File: src/rtl/conv_window_feeder.sv
// rtl/conv_window_feeder.sv - 3x3 stride-2 column feeder from a three-port row memory
// Define CONV_SAME_PAD_EN for the ceil(W/2) x ceil(H/2) zero-padded output grid.
module conv_window_feeder #(
  parameter int IMG_W      = 28,
  parameter int IMG_H      = 28,
  parameter int DATA_W     = 16,
  parameter int ADDR_W     = 10,
  parameter int MEM_ADDR_W = 10
) (
  input  logic                           clock,
  input  logic                           reset,
  input  logic                           start,
  input  logic                           stall,
  output logic [2:0][MEM_ADDR_W-1:0]     mem_addr,
  input  logic [2:0][DATA_W-1:0]         mem_rdata,
  output logic [2:0][DATA_W-1:0]         out_data,
  output logic                           out_valid,
  output logic [ADDR_W-1:0]              r_addr,
  output logic                           delay,
  output logic                           busy,
  output logic                           done
);

`ifdef CONV_SAME_PAD_EN
  localparam int OUT_W = (IMG_W + 1) / 2;
  localparam int OUT_H = (IMG_H + 1) / 2;
`else
  localparam int OUT_W = (IMG_W - 3) / 2 + 1;
  localparam int OUT_H = (IMG_H - 3) / 2 + 1;
`endif
  localparam int CW_X = $clog2(OUT_W + 1);
  localparam int CW_Y = $clog2(OUT_H + 1);

  typedef enum logic [1:0] {S_IDLE, S_RUN, S_DRAIN, S_DONE} state_t;

  state_t                      state_q, state_d;
  logic [1:0]                  k_q, k_d;
  logic [CW_X-1:0]             ox_q, ox_d;
  logic [CW_Y-1:0]             oy_q, oy_d;
  logic [ADDR_W-1:0]           beat_q, beat_d;
  logic                        s1_valid_q, s1_valid_d;
  logic [ADDR_W-1:0]           s1_beat_q, s1_beat_d;
  logic                        s1_last_q, s1_last_d;
  logic [2:0][DATA_W-1:0]      hold_q, hold_d;
  logic                        hold_v_q, hold_v_d;
  logic [2:0][DATA_W-1:0]      out_data_q, out_data_d;
  logic                        out_valid_q, out_valid_d;
  logic [ADDR_W-1:0]           r_addr_q, r_addr_d;
  logic                        delay_q, delay_d;
  logic                        busy_q, busy_d;
  logic                        done_q, done_d;

  logic [31:0]                 row_top, col;
  logic [2:0][31:0]            row;
  logic [2:0][MEM_ADDR_W-1:0]  addr_calc;
  logic                        last_beat;
`ifdef CONV_SAME_PAD_EN
  logic [2:0]                  pad;
  logic [2:0]                  s1_pad_q, s1_pad_d;
`endif

  // Port [2] reads the top row of the window, port [0] the bottom row.
  always_comb begin
    row_top = 32'(oy_q) << 1;
    col     = (32'(ox_q) << 1) + 32'(k_q);
    for (int p = 0; p < 3; p++) begin
      row[p]       = row_top + 32'(2 - p);
      addr_calc[p] = MEM_ADDR_W'(row[p] * 32'(IMG_W) + col);
    end
`ifdef CONV_SAME_PAD_EN
    for (int p = 0; p < 3; p++) begin
      pad[p] = (row[p] >= 32'(IMG_H)) || (col >= 32'(IMG_W));
    end
`endif
    for (int p = 0; p < 3; p++) begin
      mem_addr[p] = (state_q == S_RUN) ? addr_calc[p] : '0;
`ifdef CONV_SAME_PAD_EN
      if (pad[p]) mem_addr[p] = '0;
`endif
    end
  end

  assign last_beat = (k_q == 2'd2) && (ox_q == CW_X'(OUT_W - 1)) && (oy_q == CW_Y'(OUT_H - 1));

  always_comb begin
    state_d     = state_q;
    k_d         = k_q;
    ox_d        = ox_q;
    oy_d        = oy_q;
    beat_d      = beat_q;
    s1_valid_d  = s1_valid_q;
    s1_beat_d   = s1_beat_q;
    s1_last_d   = s1_last_q;
    hold_d      = hold_q;
    hold_v_d    = hold_v_q;
    out_data_d  = out_data_q;
    out_valid_d = out_valid_q;
    r_addr_d    = r_addr_q;
    delay_d     = delay_q;
    busy_d      = busy_q;
    done_d      = done_q;
`ifdef CONV_SAME_PAD_EN
    s1_pad_d    = s1_pad_q;
`endif
    if (stall) begin
      // The memory answers the held address on the next cycle, so keep the
      // in-flight read from before the stall in a side register.
      if (!hold_v_q) begin
        hold_d   = mem_rdata;
        hold_v_d = 1'b1;
      end
    end else begin
      hold_v_d    = 1'b0;
      out_valid_d = s1_valid_q;
      r_addr_d    = s1_valid_q ? s1_beat_q : '0;
      delay_d     = s1_valid_q & s1_last_q;
      for (int p = 0; p < 3; p++) begin
        out_data_d[p] = !s1_valid_q ? '0 : (hold_v_q ? hold_q[p] : mem_rdata[p]);
`ifdef CONV_SAME_PAD_EN
        if (s1_pad_q[p]) out_data_d[p] = '0;
`endif
      end

      s1_valid_d = (state_q == S_RUN);
      s1_beat_d  = (state_q == S_RUN) ? beat_q + ADDR_W'(1) : '0;
      s1_last_d  = (state_q == S_RUN) && (k_q == 2'd2);
`ifdef CONV_SAME_PAD_EN
      s1_pad_d   = (state_q == S_RUN) ? pad : 3'b000;
`endif

      case (state_q)
        S_IDLE: begin
          k_d    = '0;
          ox_d   = '0;
          oy_d   = '0;
          beat_d = '0;
          if (start) begin
            state_d = S_RUN;
            busy_d  = 1'b1;
          end
        end
        S_RUN: begin
          beat_d = beat_q + ADDR_W'(1);
          if (k_q == 2'd2) begin
            k_d = '0;
            if (ox_q == CW_X'(OUT_W - 1)) begin
              ox_d = '0;
              oy_d = (oy_q == CW_Y'(OUT_H - 1)) ? '0 : oy_q + CW_Y'(1);
            end else begin
              ox_d = ox_q + CW_X'(1);
            end
          end else begin
            k_d = k_q + 2'd1;
          end
          if (last_beat) state_d = S_DRAIN;
        end
        S_DRAIN: begin
          if (!s1_valid_q) begin
            state_d = S_DONE;
            done_d  = 1'b1;
            busy_d  = 1'b0;
          end
        end
        default: begin
          state_d = S_IDLE;
          done_d  = 1'b0;
        end
      endcase
    end
  end

  always_ff @(posedge clock) begin
    if (reset) begin
      state_q     <= S_IDLE;
      k_q         <= '0;
      ox_q        <= '0;
      oy_q        <= '0;
      beat_q      <= '0;
      s1_valid_q  <= 1'b0;
      s1_beat_q   <= '0;
      s1_last_q   <= 1'b0;
      hold_q      <= '0;
      hold_v_q    <= 1'b0;
      out_data_q  <= '0;
      out_valid_q <= 1'b0;
      r_addr_q    <= '0;
      delay_q     <= 1'b0;
      busy_q      <= 1'b0;
      done_q      <= 1'b0;
`ifdef CONV_SAME_PAD_EN
      s1_pad_q    <= '0;
`endif
    end else begin
      state_q     <= state_d;
      k_q         <= k_d;
      ox_q        <= ox_d;
      oy_q        <= oy_d;
      beat_q      <= beat_d;
      s1_valid_q  <= s1_valid_d;
      s1_beat_q   <= s1_beat_d;
      s1_last_q   <= s1_last_d;
      hold_q      <= hold_d;
      hold_v_q    <= hold_v_d;
      out_data_q  <= out_data_d;
      out_valid_q <= out_valid_d;
      r_addr_q    <= r_addr_d;
      delay_q     <= delay_d;
      busy_q      <= busy_d;
      done_q      <= done_d;
`ifdef CONV_SAME_PAD_EN
      s1_pad_q    <= s1_pad_d;
`endif
    end
  end

  assign out_data  = out_data_q;
  assign out_valid = out_valid_q;
  assign r_addr    = r_addr_q;
  assign delay     = delay_q;
  assign busy      = busy_q;
  assign done      = done_q;

endmodule

File: config.mk
export PLATFORM = ihp-sg13g2
export DESIGN_NAME = conv_window_feeder
export DESIGN_NICKNAME = d
export VERILOG_FILES = /design/src/rtl/conv_window_feeder.sv
export SDC_FILE = /design/constraint.sdc
export NUM_CORES = 1
export LEC_CHECK = 0
export BUFFER_PORTS_ARGS = -buffer_cell sg13g2_buf_4
export CORE_ASPECT_RATIO = 1.1
export CORE_MARGIN = 20
export CORE_UTILIZATION = 57
export DETAILED_ROUTE_END_ITERATION = 12
export PLACE_DENSITY = 0.82
export SETUP_SLACK_MARGIN = 0.3
export SKIP_LAST_GASP = 1
export SLEW_MARGIN = 20
export SYNTH_ARGS = -nofsm -noshare
export SYNTH_HDL_FRONTEND = slang
export SYNTH_SLANG_ARGS = --single-unit
File: constraint.sdc
create_clock -name clock -period 1.27 [get_ports clock]
set_input_delay 0.0635 -clock clock [delete_from_list [all_inputs] [get_ports clock]]
set_output_delay 0.0635 -clock clock [all_outputs]
set_load 0.05 [all_outputs]
==> flow_metrics.env <==
export IMPL_hpwl_um=21500
export IMPL_slew_headroom=0.865
export IMPL_cts_path_max_buffers=3
export IMPL_antenna_found_initial=0
export IMPL_initialDrtViolationCount=1037
export IMPL_first_pass_iters=5
export IMPL_cts_made_buffers=49
export IMPL_ios=144
export IMPL_start_util=0.585
export IMPL_reg2reg_depth=9
export IMPL_rsz0062_at_grt="true"
export IMPL_leakage_nw=379
export IMPL_crit_path_frequent_cell="buf_8"
export IMPL_critical_path_slowest_cell="dfrbpq_2"
export IMPL_synth_area_mm2=0.0136
export IMPL_finalHoldViolCount=0
export IMPL_violations="fanout limit, setup timing"
export IMPL_antenna_diode_count=0
export IMPL_die_w_um=187
export IMPL_n_tap_cell=0
export IMPL_synthCells=840
export IMPL_max_clock_freq_mhz=574
export IMPL_hold_depth=4
export IMPL_ff_latch_area_mm2=0.00713
export IMPL_row_count=42
export IMPL_slowest_delay_ps=230
export IMPL_synth_top_area_frac=0.521
export IMPL_dpl_cell_count=1169
export IMPL_clk_pin_slew_ps=30
export IMPL_maxSlewViolCount=0
export IMPL_yosysMostFrequentCell="dfrbpq_1"
export IMPL_clock_latency_ps=370
export IMPL_synth_seq_area_share=0.521
export IMPL_cts_tree="built"
export IMPL_tns_ps=-8450
export IMPL_fin_nets=1400
export IMPL_vias=9011
export IMPL_setup_viol=41
export IMPL_synth_flop_cell="dfrbpq_1"
export IMPL_placed_cell_area_mm2=0.0172
export IMPL_yosysTopAreaCell="dfrbpq_1"
export IMPL_remaining_drc_errors=0
export IMPL_yosys_warnings=1
export IMPL_gp_congestion=0.549
export IMPL_fin_ws_ps=-471
export IMPL_grt_use_total=0.141
export IMPL_die_h_um=202
export IMPL_cts_root_buf="buf_8"
export IMPL_grt_max_degree=17
export IMPL_start_kind="flop"
export IMPL_synthToLayoutAreaGrowth_pct=58.1
export IMPL_whs_ps=60.2
export IMPL_clock_sinks=145
export IMPL_skew_ps=14.3
export IMPL_wl_metal3_um=16500
export IMPL_coreArea_mm2=0.0233
export IMPL_hp_class="input pin to flop"
export IMPL_grt_overflow=0
export IMPL_design_die_area_mm2=0.0379
export IMPL_dr_wl_metal4_um=6080
export IMPL_worstMarginPinSlew_ps=338
export IMPL_max_cap_violations=0
export IMPL_grt_pass1_wl_um=61800
export IMPL_worstPathCellList="buf_8 > nand3_1 > a21oi_2 > a221oi_1 > o21ai_1 > mux2_1 > nand2_2 > buf_8"
export IMPL_synth_cell_types=35
export IMPL_syn_area_per_cell_um2=16.2
export IMPL_critPathKind="flop to output port"
export IMPL_critical_path_required_ps=1210
export IMPL_nFillCells=499
export IMPL_synth_seq_cells=145
export IMPL_wl_per_cell_um=34.2
export IMPL_min_period_ps=1740
export IMPL_drive_gt1_frac=0.281
export IMPL_ant_nets=0
export IMPL_arrival_ps=1680
export IMPL_via_per_inst=6.62
export IMPL_fin_crit_sh=1.37
export IMPL_grt_pass1_vias=8185
export IMPL_wl_um=46600
export IMPL_peakVddDrop_v=0.0193
export IMPL_layout_cells_non_filler=1361
export IMPL_h_tree_depth=5
export IMPL_drt_metal2_wl_um=23900
export IMPL_drv_fanout=1
export IMPL_cp_max_fo=5
export IMPL_multi_input_area_mm2=0.00582
export IMPL_cp_end_kind="output port"
export IMPL_fin_area_mm2=0.0215
export IMPL_status="finished with violations"
export IMPL_ys_top_cells_by_area="dfrbpq_1, nand2_1, mux2_1"
export IMPL_power_density_mw_per_mm2=694
export IMPL_port_buffers=143
export IMPL_synthTopCellsByCount="dfrbpq_1, nand2_1, a21oi_1, a22oi_1, inv_1"
## critical path, delay by kind of cell, from the launching register on
kind | cells | cell delay (ps)
buf+inv | 2 | 190
flops | 1 | 230
simple gates | 2 | 220
compound gates | 3 | 440
mux | 1 | 220
## timing repair
| item | 4_1_cts | 5_1_grt |
|---|---|---|
| hold buffers | 48 | 0 |
| pin swaps | 49 | 58 |
| resized for setup | 132 | 84 |
| endpoints found under the hold margin | 86 | 0 |
| setup endpoints to repair | 123 | 139 |
| gates cloned | 0 | 0 |
| setup buffers | 49 | 31 |
## metal layers
metal	global-route usage	vias up	share of wire
Metal1	-	3836	-
Metal2	0.397	4334	0.51
Metal3	0.183	820	0.35
Metal4	0.0116	21	0.13
Metal5	0	-	0.0023
## path summary, 6_finish.rpt
kind                                           startpoint                   endpoint  slack, ps
worst max-delay path                  k_q[1]$_SDFFE_PP0P_                mem_addr[7]       -470
worst min-delay path                                stall          done$_SDFFE_PP0P_         60
worst max register to register       oy_q[0]$_SDFFE_PP0P_    state_q[1]$_SDFFE_PP0P_       -230
worst min register to register  s1_beat_q[8]$_SDFFE_PP0N_  s1_beat_q[8]$_SDFFE_PP0N_        300
## stage by stage
stage                     power [mW]  setup slack, ps  utilization
after floorplan                 7.75            -20.2            -
after global placement          8.08             42.5        0.737
after detailed placement        8.11            -17.1        0.737
after CTS                       14.2             -311        0.890
after global routing            15.3             -518        0.924
final                           15.0             -471        0.924
## flip-flops by register name, summed over array words and instances, names as in the netlist, 2 cells and up
signal and count:
beat_q 10, hold_q 48, k_q 2, out_data 48
ox_q 4, oy_q 4, r_addr 10, s1_beat_q 10
state_q 2
## area by class of cell
cell class / instances / share of cell area
tie: 145 / 0.0488
clock buffer: 49 / 0.0698
clock inverter: 15 / 0.00379
inverter: 70 / 0.0184
multi-input combinational: 545 / 0.270
sequential: 145 / 0.331
timing repair buffer: 392 / 0.258
## where the power goes
| part | switching [mW] | total, mW | internal [mW] |
|---|---|---|---|
| Combinational | 1.44 | 2.78 | 1.35 |
| Clock | 1.89 | 5.66 | 3.77 |
| Sequential | 0.0939 | 6.52 | 6.42 |
| Total | 3.42 | 15.0 | 11.5 |
## placed cells by master (no fill, tap or decap), types with 4 or more instances in the layout
cell type      netlist  layout
buf_8                3      97
nand2_1            132     119
a21oi_1             80      62
dfrbpq_1           145     133
nor2_2               2      25
buf_4                3     131
nor3_2               1      13
mux2_1              51      50
nor2_1              56      33
xor2_1               9       9
buf_16               0      22
a221oi_1             5       5
xnor2_1             16      16
a21o_1               8       8
nand2_2              1      14
buf_1               57     108
nand3_1             10      10
or2_1                6       5
inv_1               70      83
tiehi                1     145
a22oi_1             72      72
o21ai_1             39      39
and2_1              10       8
dlygate4sd3_1        0      48
nor2b_1              9       7
buf_2               16      35
a21oi_2              2      20
nand2b_1             6       4
dfrbpq_2             0      12
## cell families (layout without fill, tap and decap cells)
family,count (synthesis),in the layout,share of synthesized area
multiplexers,51,51,0.0679
XOR/XNOR,25,25,0.0266
AND/OR/NAND/NOR,263,263,0.155
flip-flops,145,145,0.521
AO/OA/AOI/OAI,206,206,0.151
buffers and inverters,149,526,0.0773
other,1,145,0.000533
Power figures use the tool's default switching activity.
